`src/rtl/exception_ctrl.sv`:
```
// -----------------------------------------------------------------------------
// exception_ctrl
//   Sequencing controller for the LEGv8 exception path. Arbitrates the
//   level-sensitive peripheral IRQ lines, drives the decoder's ExtIRQ input,
//   traps invalid opcodes and ERETs outside a handler, holds ELR/ESR and
//   redirects fetch to the vector on entry and to ELR on return.
//   Non-nested: one handler at a time.
//
// Ports
//   clk           rising-edge clock
//   reset         synchronous, active-high
//   irq_req       level-sensitive interrupt requests, line 0 highest priority
//   irq_ack       one-hot pulse in the dispatch cycle (combinational)
//   not_an_instr  decoder: current opcode invalid
//   eret          decoder: current instruction is ERET
//   pc_cur        PC of the instruction in the current cycle
//   ext_irq       to decoder ExtIRQ, suppresses current instruction (comb.)
//   redirect      fetch takes pc_redirect next cycle (combinational)
//   pc_redirect   VECTOR on entry, elr on return (combinational)
//   elr           exception link register (registered)
//   esr           exception status: 0001 IRQ, 0010 invalid opcode (registered)
//   irq_id        index of last dispatched source (registered)
//   in_handler    high while in HANDLER
// -----------------------------------------------------------------------------
module exception_ctrl #(
   parameter int unsigned N      = 64,
   parameter int unsigned NSRC   = 4,
   parameter logic [N-1:0] VECTOR = 64'h00000000000000D8
) (
   input  logic                 clk,
   input  logic                 reset,
   input  logic [NSRC-1:0]      irq_req,
   output logic [NSRC-1:0]      irq_ack,
   input  logic                 not_an_instr,
   input  logic                 eret,
   input  logic [N-1:0]         pc_cur,
   output logic                 ext_irq,
   output logic                 redirect,
   output logic [N-1:0]         pc_redirect,
   output logic [N-1:0]         elr,
   output logic [3:0]           esr,
   output logic [((NSRC > 1) ? $clog2(NSRC) : 1)-1:0] irq_id,
   output logic                 in_handler
);

   localparam int unsigned IW = (NSRC > 1) ? $clog2(NSRC) : 1;

   localparam logic [3:0] ESR_IRQ   = 4'b0001;
   localparam logic [3:0] ESR_UNDEF = 4'b0010;

   typedef enum logic [1:0] {
      S_RUN     = 2'd0,
      S_IRQ     = 2'd1,
      S_HANDLER = 2'd2
   } state_t;

   state_t            r_state;
   logic [NSRC-1:0]   r_pend;
   logic [N-1:0]      r_elr;
   logic [3:0]        r_esr;
   logic [IW-1:0]     r_irq_id;

   logic [IW-1:0]     w_sel;
   logic              w_redirect;
   logic [N-1:0]      w_pc_redirect;
   logic              w_ext_irq;
   logic [NSRC-1:0]   w_irq_ack;

   // Lowest set index of the pending snapshot wins (scan high to low).
   always_comb begin
      w_sel = '0;
      for (int i = NSRC - 1; i >= 0; i--) begin
         if (r_pend[i]) w_sel = IW'(i);
      end
   end

   // Combinational fetch/decoder controls; reset squashes any dispatch.
   always_comb begin
      w_redirect    = 1'b0;
      w_pc_redirect = '0;
      w_ext_irq     = 1'b0;
      w_irq_ack     = '0;
      if (!reset) begin
         case (r_state)
            S_RUN: begin
               if (not_an_instr || eret) begin
                  w_redirect    = 1'b1;
                  w_pc_redirect = VECTOR;
               end
            end
            S_IRQ: begin
               w_ext_irq     = 1'b1;
               w_irq_ack     = NSRC'(1) << w_sel;
               w_redirect    = 1'b1;
               w_pc_redirect = VECTOR;
            end
            S_HANDLER: begin
               if (not_an_instr) begin
                  w_redirect    = 1'b1;
                  w_pc_redirect = VECTOR;
               end else if (eret) begin
                  w_redirect    = 1'b1;
                  w_pc_redirect = r_elr;
               end
            end
            default: ;
         endcase
      end
   end

   // State machine and architectural registers.
   always_ff @(posedge clk) begin
      if (reset) begin
         r_state  <= S_RUN;
         r_pend   <= '0;
         r_elr    <= '0;
         r_esr    <= '0;
         r_irq_id <= '0;
      end else begin
         case (r_state)
            S_RUN: begin
               // Synchronous exception beats a same-cycle IRQ; the IRQ level stays.
               if (not_an_instr || eret) begin
                  r_elr   <= pc_cur;
                  r_esr   <= ESR_UNDEF;
                  r_state <= S_HANDLER;
               end else if (|irq_req) begin
                  r_pend  <= irq_req;
                  r_state <= S_IRQ;
               end
            end
            S_IRQ: begin
               // Suppressed instruction at pc_cur is re-executed on return.
               r_elr    <= pc_cur;
               r_esr    <= ESR_IRQ;
               r_irq_id <= w_sel;
               r_state  <= S_HANDLER;
            end
            S_HANDLER: begin
               if (not_an_instr) begin
                  r_elr <= pc_cur;
                  r_esr <= ESR_UNDEF;
               end else if (eret) begin
                  r_state <= S_RUN;
               end
            end
            default: r_state <= S_RUN;
         endcase
      end
   end

   assign redirect    = w_redirect;
   assign pc_redirect = w_pc_redirect;
   assign ext_irq     = w_ext_irq;
   assign irq_ack     = w_irq_ack;
   assign elr         = r_elr;
   assign esr         = r_esr;
   assign irq_id      = r_irq_id;
   assign in_handler  = !reset && (r_state == S_HANDLER);

endmodule
```
`config.mk`:
```
export PLATFORM = ihp-sg13g2
export DESIGN_NAME = exception_ctrl
export DESIGN_NICKNAME = d
export VERILOG_FILES = /design/src/rtl/exception_ctrl.sv
export SDC_FILE = /design/constraint.sdc
export NUM_CORES = 1
export LEC_CHECK = 0
export ABC_CLOCK_PERIOD_IN_PS = 1370
export BUFFER_PORTS_ARGS = -buffer_cell sg13g2_buf_2
export CAP_MARGIN = 15
export CORE_MARGIN = 22
export CORE_UTILIZATION = 40
export CTS_CLUSTER_SIZE = 8
export DETAILED_ROUTE_END_ITERATION = 7
export PLACE_DENSITY = 0.68
export SLEW_MARGIN = 40
export SYNTH_ARGS = -nofsm -noshare
export SYNTH_HDL_FRONTEND = slang
export SYNTH_SLANG_ARGS = --single-unit
export TNS_END_PERCENT = 100
```
`constraint.sdc`:
```
create_clock -name clk -period 1.37 [get_ports clk]
set_input_delay 0.0685 -clock clk [delete_from_list [all_inputs] [get_ports clk]]
set_output_delay 0.0685 -clock clk [all_outputs]
set_load 0.005 [all_outputs]
```
==> out/summary.txt, run 1 <==
via count: 3574
Area contributors post-synth: dfrbpq_1 45%, nor2b_1 15%, mux2_1 13%
Nets: 821
RD Place Congestion: 0.608
total grt overflow: 0
Final Hold Vio Count: 0
outcome: finished with violations
CTS Buf Count: 17
syn avg cell area: 18.8 sq um
n_diodes: 0
Commonest cells post-synth: 129 x nor2b_1, 74 x dfrbpq_1, 60 x and2_1, 58 x mux2_1, 16 x buf_1
tapcell count: 0
Die X: 186 microns
clock sinks: 74
# setup viols final: 0
Hold Path Class: input port to register
post-route minimum period: 1.24 ns
setup TNS: 0 ns
routed wire length: 18800 microns
Max-slew headroom: 0.900
clock latency on the worst-skew pair: 0.29 ns
Layout area overhead: 35.6%
Slew @ Worst Pin: 0.250 ns
I/O Buffers: 210
flop-to-flop setup slack: 0.13 ns
global-route wire length before repair: 27500 microns
CTS root buf: buf_8
initial cell density of the core: 0.407
I/O Pins: 213
Seq. cell area: 3630 sq um
DRC: 0
chip height: 186 microns
crit path max fanout: 8
CTS tree: built
Detail Route Antenna Nets: 0
die area: 34500 sq um
P per Cell Area: 583 nW/um^2
first drt pass iteration count: 4
Final period util: 0.908
final slew viol count: 0
max-fanout violation count: 1
GRT Total Usage: 0.0726
num rows: 37
Metal2 wire length: 10200 microns
Synth top area share: 0.452
layout cell share with drive strength beyond 1: 0.343
CP Launch Type: register
register area share after synthesis: 0.452
Yosys reg bits: 74
Syn Inst Count: 427
H-tree level count: 4
Max IR drop VDD: 3.16 mV
WL Metal3: 8350 microns
core outline area: 19700 sq um
Clk pin slew, worst setup/hold paths: 0.03 ns
Top FF cell, synth: dfrbpq_1
Fill cells: 1100
mapped cell area: 8020 sq um
post-layout util: 0.551
Yosys cell types: 33
RSZ-0062 raised after global routing: no
wire per inst: 24.9 microns
vias in the first global route: 3867
top-count cell post-synth: nor2b_1
initial antenna violation count: 0
Fmax: 804 MHz
critical path type: register to primary output
clk buf depth: 2
Syn. warnings: 1
largest net degree at the start of global routing: 17
WL Metal4: 167 microns
Worst Path Required: 1.30 ns
failing checks: max-fanout violations
nature of the critical path endpoint: primary output
Multi-input gate area: 3450 sq um
CP Data Arrival Time: 1.18 ns
# Max-Cap Violations: 0
hpwl dp: 15800 microns
number of DRC markers in iteration 0: 123
leakage: 633 nW
cell taking the most area after synthesis: dfrbpq_1
skew final: 0.00498 ns
vias per cell: 4.75
## path summary, 6_finish.rpt
path / from / endpoint / cells after the start
worst min-delay path: pc_cur[47] / elr[47] / 3
worst max-delay path: r_state[1] / pc_redirect[38] / 7
worst max register to register: r_state[0] / elr[31] / 6
worst min register to register: irq_id[1] / irq_id[1] / 2
## registers in the layout, summed over array words and instances, names as in the netlist
register and count:
elr 64, esr 2, irq_id 2, r_pend 4
r_state 2
## repair_timing
item	4_1_cts	5_1_grt
hold endpoints to repair	4	0
gates resized for setup	7	3
endpoints found under the setup margin	40	50
hold buffers	4	0
pin swaps	0	1
setup buffers	2	1
## where the power goes
| group | switching, W | internal (W) |
|---|---|---|
| combinational | 0.000265 | 0.000407 |
| clock | 0.000731 | 0.00176 |
| sequential | 0.0000749 | 0.00311 |
## cells by family after synthesis
| group | count (synthesis) | share of synthesized area |
|---|---|---|
| other cells | 2 | 0.00181 |
| buf+inv | 45 | 0.117 |
| flops | 74 | 0.452 |
| compound gates | 25 | 0.0301 |
| mux | 64 | 0.146 |
| simple gates | 217 | 0.254 |
## cell type report
cell class | count | area share
tie cells | 76 | 0.0507
clock inverters | 6 | 0.00300
inverters | 5 | 0.00433
flip-flops and latches | 74 | 0.333
repair buffers | 269 | 0.223
multi-input cells | 306 | 0.317
clock buffers | 17 | 0.0689
## per-layer routing
metal | track usage | up-vias | share of wire
Metal5 | 0 | - | 0
Metal4 | 0 | 0 | 0.0089
Metal3 | 0.115 | 39 | 0.45
Metal2 | 0.183 | 1528 | 0.55
Metal1 | - | 2007 | -
## cells in the final DEF (no fill, tap or decap)
cell / count
a21o_1: 2
a21oi_1: 12
a221oi_1: 1
a22oi_1: 1
and2_1: 60
and3_1: 1
buf_1: 41
buf_16: 16
buf_2: 220
buf_4: 3
buf_8: 2
dfrbpq_1: 72
dfrbpq_2: 2
dlygate4sd3_1: 4
inv_1: 8
inv_2: 1
inv_4: 1
inv_8: 1
mux2_1: 58
mux2_2: 6
nand2_1: 5
nand2b_1: 1
nand2b_2: 2
nand3b_1: 1
nor2_1: 1
nor2b_1: 129
nor3_1: 7
nor4_1: 1
nor4_2: 3
o21ai_1: 9
or2_1: 3
or4_1: 2
or4_2: 1
tiehi: 74
tielo: 2
## through the flow
step                      area (sq um)  setup slack [ns]  hold slack, ns  total power, W  std cells
final                            10900             0.126          0.0336         0.00635        753
after global routing             10900         0.0000512          0.0131         0.00656        753
after CTS                        10900           0.00686          0.0159         0.00639        753
after floorplan                   8560             0.411           0.172         0.00367        501
after detailed placement          9990             0.115           0.272         0.00387        724
after global placement            9980             0.146           0.259         0.00385        723
## worst max-delay path, stage by stage (launching register included)
cell	delay (ns)
dfrbpq_2	0.20
inv_4	0.04
nor4_2	0.12
buf_2	0.14
buf_2	0.10
buf_4	0.11
and2_1	0.09
buf_2	0.08
(Power assumes the default switching activity.)
==> run 2, diff against run 1 <==
- ABC_AREA: not set -> 1
==> run 2 against run 1 <==
Net effect: the run still ends with max-fanout violations unresolved; synthesized cell count increased by 36%; utilization increased by 6.9 points; total power increased by 8.6%; via count increased by 35%; routed wire length increased by 22%; critical endpoint is now pc_redirect[21].
==> out/summary.txt, run 2 <==
Max-slew headroom: 0.911
Fill cells: 1062
global-route wire length before repair: 34600 microns
Yosys reg bits: 74
Yosys cell types: 22
CP Launch Type: register
Clk pin slew, worst setup/hold paths: 0.03 ns
RR Startpoint: r_state[0]
syn avg cell area: 14.2 sq um
clk buf depth: 2
number of DRC markers in iteration 0: 234
Syn Inst Count: 582
wire per inst: 23.5 microns
switching portion of total power: 0.208
# setup viols final: 0
initial cell density of the core: 0.412
Synth top area share: 0.438
Syn. warnings: 1
vias in the first global route: 4927
cell taking the most area after synthesis: dfrbpq_1
top-count cell post-synth: nor2_2
CTS Buf Count: 17
crit-path cells: nand2_2 > inv_2 > nand2_2 > buf_4 > buf_1 > nor3_1 > buf_2
hpwl dp: 18400 microns
Combinational Power Share: 0.164
Int Pwr: 0.00546 W
leakage: 574 nW
Clock power frac: 0.363
skew final: 0.00531 ns
Commonest cells post-synth: 121 x nor2_2, 76 x inv_1, 76 x nand2_1, 74 x dfrbpq_1, 66 x nand3_1
crit path max fanout: 8
Nets: 1042
max-fanout violation count: 1
post-route minimum period: 1.26 ns
P per Cell Area: 553 nW/um^2
H-tree level count: 4
post-synthesis simple-gate area fraction: 0.409
xor/xnor share of the synthesized area: 0
Worst path depth: 7
clock sinks: 74
Largest register FFs: 64
Placed Area: 10600 sq um
initial antenna violation count: 0
total grt overflow: 0
outcome: finished with violations
Fmax: 793 MHz
CP max stage delay: 0.22 ns
first drt pass iteration count: 4
Max IR drop VDD: 12.1 mV
mux cell area share after synthesis: 0
Worst Path Required: 1.30 ns
register area share after synthesis: 0.438
CTS tree: built
setup TNS: 0 ns
commonest non-fill, non-tap cells in the layout: 220 x buf_2, 121 x nor2_2, 82 x inv_1
reg2reg end: elr[21]
Crit path max-delay family: buffers and inverters
Final Hold Vio Count: 0
final slew viol count: 0
CP Data Arrival Time: 1.19 ns
Die X: 188 microns
Hold Path Class: input port to register
routed wire length: 22900 microns
core outline area: 20100 sq um
RD Place Congestion: 0.599
I/O Buffers: 210
DRC: 0
largest net degree at the start of global routing: 17
tapcell count: 0
Slew @ Worst Pin: 0.222 ns
Switch Pwr: 0.00144 W
vias per cell: 4.94
sequential share of power: 0.473
slowest CP cell: dfrbpq_1
die area: 35300 sq um
Total Power: 0.00689 W
Final period util: 0.920
GRT Total Usage: 0.0862
CP bufs+invs: 4
clock latency on the worst-skew pair: 0.29 ns
I/O Pins: 213
num rows: 37
main combinational cell family by area after synthesis: simple AND/OR/NAND/NOR gates
layout cell share with drive strength beyond 1: 0.388
Seq. cell area: 3630 sq um
fin area: 12500 sq um
Layout area overhead: 50.6%
nature of the critical path endpoint: primary output
mapped cell area: 8270 sq um
chip height: 188 microns
Top FF cell, synth: dfrbpq_1
Multi-input gate area: 3560 sq um
Detail Route Antenna Nets: 0
crit path from: r_state[1]
failing checks: max-fanout violations
Area contributors post-synth: dfrbpq_1 44%, nor2_2 16%, nand3_1 7.2%
cells on worst reg2reg path: 10
# Max-Cap Violations: 0
via count: 4810
n_diodes: 0
critical path type: register to primary output
CP endpoint: pc_redirect[21]
Compound-Gate Fraction of Synth Area: 0.0175
CTS root buf: buf_8
flop-to-flop setup slack: 0.23 ns
cell mode on critical path: nand2_2
commonest non-fill, non-tap cell in the layout: buf_2
==> run 2: cell types whose count changed in the layout (fill, tap and decap cells not counted), moves of 53 or more <==
cell / previous run / this run
nor3_1: 7 / 60
nor2b_1: 129 / 12
inv_1: 8 / 82
nand3_1: 0 / 66
nand2_1: 5 / 74
nor2_2: 0 / 121
mux2_1: 58 / 0
dlygate4sd3_1: 4 / 64
and2_1: 60 / 0
==> run 2: layout make-up <==
cell class / count / share of cell area
Clock inverter: 6 / 0.00262
Sequential cell: 74 / 0.291
Timing Repair Buffer: 340 / 0.280
Tie cell: 76 / 0.0443
Clock buffer: 17 / 0.0601
Inverter: 79 / 0.0358
Multi-Input combinational cell: 382 / 0.286
==> run 2: power by group through the flow <==
stage / Sequential (W) / Combinational (W) / Clock (W)
floorplan: 0.00327 / 0.000660 / 0
global placement: 0.00328 / 0.000980 / 0
detailed placement: 0.00328 / 0.00100 / 0
CTS: 0.00326 / 0.00112 / 0.00254
global route: 0.00327 / 0.00125 / 0.00263
finish: 0.00326 / 0.00113 / 0.00250
==> run 2: how the worst min path moves through the flow <==
stage / cells past startpoint / startpoint / slack [ns] / endpoint
after floorplan: 2 / pc_cur[3] / 0.18 / elr[3]
after global placement: 3 / pc_cur[54] / 0.25 / elr[54]
after detailed placement: 3 / pc_cur[48] / 0.26 / elr[48]
after CTS: 4 / irq_req[1] / 0.01 / r_pend[1]
after global routing: 4 / irq_req[1] / 0.003 / r_pend[1]
final: 4 / irq_req[2] / 0.03 / r_pend[2]
==> run 2: routing by layer <==
layer,wire (microns),up-vias,GRT usage
Metal5,0,-,0
Metal4,610,0,0
Metal2,13000,2147,0.232
Metal1,-,2561,-
Metal3,9270,102,0.125
==> run 2: repair_timing <==
item	CTS	global route
hold endpoints to repair	64	0
resized for setup	0	10
setup endpoints to repair	27	49
pin swaps	0	0
hold buffers	64	0
cloned	0	0
setup buffers	2	0
==> run 2: kinds of logic (layout without fill, tap and decap cells) <==
family,after synthesis,in the layout
AO/OA/AOI/OAI,16,16
buffers and inverters,124,442
flip-flops,74,74
other,2,76
AND/OR/NAND/NOR,366,366
==> run 2: metrics by stage <==
step           hold WS (ns)   util  std cells  setup slack (ns)
5_1_grt             0.00317  0.621        974          -0.00241
3_3_place_gp          0.253  0.526        885             0.263
4_1_cts             0.00960  0.619        974            0.0359
3_5_place_dp          0.255  0.526        885             0.209
6_report             0.0295  0.621        974             0.109
2_1_floorplan         0.184      -        656             0.513
==> run 2: worst min-delay path, stage by stage <==
cell,delay [ns]
buf_2,0.06
nand2_1,0.03
nor2b_1,0.09
nor2b_1,0.03
==> run 3, diff against run 2 <==
- CORE_UTILIZATION: 40 -> 30
- PLACE_DENSITY: 0.68 -> 0.53
==> run 3 against run 2 <==
Net effect: the flow still finishes with violations (max-fanout violations); sequential power hardly changed; count of clock-buffer cells in the layout stayed put; final area is 0.93% higher; sequential share of layout area is 0.27 points lower; critical path depth is 1 higher; utilization is 15 points lower; routed wire length is 3.7% higher; global-route usage is 1.5 points lower; fmax is 0.24% higher; combinational power hardly changed; largest cell class unchanged; largest power group unchanged.
==> out/summary.txt, run 3 (synthesis results as in run 2) <==
clk buf depth: 2
setup TNS: 0 ns
Multi-input gate area: 3580 sq um
via count: 4660
Final period util: 0.918
Fmax: 795 MHz
Max Used Layer: Metal4
post-layout util: 0.467
chip height: 210 microns
CP Data Arrival Time: 1.19 ns
post-route minimum period: 1.26 ns
wire per inst: 24.2 microns
initial antenna violation count: 0
H-tree level count: 4
I/O Buffers: 210
die area: 44100 sq um
Nets: 1049
# Max-Cap Violations: 0
Seq. cell area: 3630 sq um
CTS tree: built
WL Metal4: 234 microns
Max-slew headroom: 0.905
RD Place Congestion: 0.570
first drt pass iteration count: 6
number of DRC markers in iteration 0: 173
GRT Total Usage: 0.0716
Final Hold Vio Count: 0
Clk pin slew, worst setup/hold paths: 0.03 ns
Largest register FFs: 64
hpwl dp: 18900 microns
P per Cell Area: 551 nW/um^2
largest net degree at the start of global routing: 17
Worst Path Required: 1.30 ns
CTS root buf: buf_8
layout cell share with drive strength beyond 1: 0.396
leakage: 980 nW
Die X: 210 microns
DRC: 0
initial cell density of the core: 0.307
max-fanout violation count: 1
failing checks: max-fanout violations
outcome: finished with violations
Fill cells: 1670
I/O Pins: 213
CTS Buf Count: 17
Metal2 wire length: 13000 microns
WL Metal3: 10500 microns
vias in the first global route: 4896
global-route wire length before repair: 34900 microns
Slew @ Worst Pin: 0.238 ns
Layout area overhead: 52.0%
clock sinks: 74
vias per cell: 4.75
tapcell count: 0
final slew viol count: 0
clock latency on the worst-skew pair: 0.30 ns
Detail Route Antenna Nets: 0
Hold Path Depth: 4
core outline area: 26900 sq um
commonest non-fill, non-tap cell in the layout: buf_2
nature of the critical path endpoint: primary output
# setup viols final: 0
n_diodes: 0
commonest non-fill, non-tap cells in the layout: 227 x buf_2, 121 x nor2_2, 82 x inv_1, 75 x nand2_1
routed wire length: 23700 microns
cells on worst reg2reg path: 9
num rows: 43
Max IR drop VDD: 6.21 mV
Hold Path Class: input port to register
total grt overflow: 0
critical path type: register to primary output
skew final: 0.00263 ns
CP Launch Type: register
crit path max fanout: 8
-- run 3: cell count changes in the layout (fill, tap and decap cells not counted), moves of 2 or more --
cell	previous run	this run
dlygate4sd3_1	64	66
buf_2	220	227
nor3_1	60	57
nor3_2	4	7
buf_1	51	48
-- run 3: area by class of cell --
cell class / instances / area share
clock inverter: 6 / 0.00260
multi-input combinational: 382 / 0.285
timing repair buffer: 347 / 0.285
inverter: 79 / 0.0355
clock buffer: 17 / 0.0596
sequential: 74 / 0.288
tie: 76 / 0.0439
-- run 3: what timing repair did --
action | 4_1_cts | 5_1_grt
hold endpoints to repair | 66 | 0
hold buffers | 66 | 0
gates resized for setup | 1 | 17
setup endpoints to repair | 31 | 58
setup buffers | 2 | 0
-- run 3: metrics by stage --
stage | instance area [sq um] | std cells | hold slack (ns) | worst slack (ns) | total power (W)
floorplan | 8810 | 656 | 0.184 | 0.513 | 0.00393
global placement | 10600 | 890 | 0.253 | 0.202 | 0.00430
detailed placement | 10600 | 890 | 0.255 | 0.203 | 0.00430
CTS | 12500 | 981 | 0.00209 | 0.00728 | 0.00699
global route | 12600 | 981 | 0.00611 | -0.00201 | 0.00723
finish | 12600 | 981 | 0.0241 | 0.112 | 0.00693
-- run 3: per-layer routing --
layer / global-route usage / up-vias
Metal5: 0 / -
Metal4: 0 / 0
Metal3: 0.118 / 47
Metal2: 0.175 / 2035
Metal1: - / 2578
-- run 3: path summary, 6_finish.rpt --
path | startpoint | end | slack (ns)
setup / recovery | r_state[0] | pc_redirect[46] | 0.11
hold / removal | irq_req[2] | r_pend[2] | 0.02
setup reg to reg | r_state[0] | elr[52] | 0.23
hold reg to reg | esr[1] | esr[1] | 0.32
-- run 3: worst max-delay path, cell delays in order (launching register included) --
cell	delay, ns
dfrbpq_1	0.18
inv_2	0.05
nand2_2	0.06
inv_2	0.05
nand2_2	0.08
buf_4	0.11
buf_2	0.13
nor3_2	0.11
buf_2	0.11
-- run 3: power by group --
group | total [W] | switching [W] | internal [W]
combinational | 0.00114 | 0.000619 | 0.000526
sequential | 0.00326 | 0.0000703 | 0.00319
clock | 0.00253 | 0.000766 | 0.00176
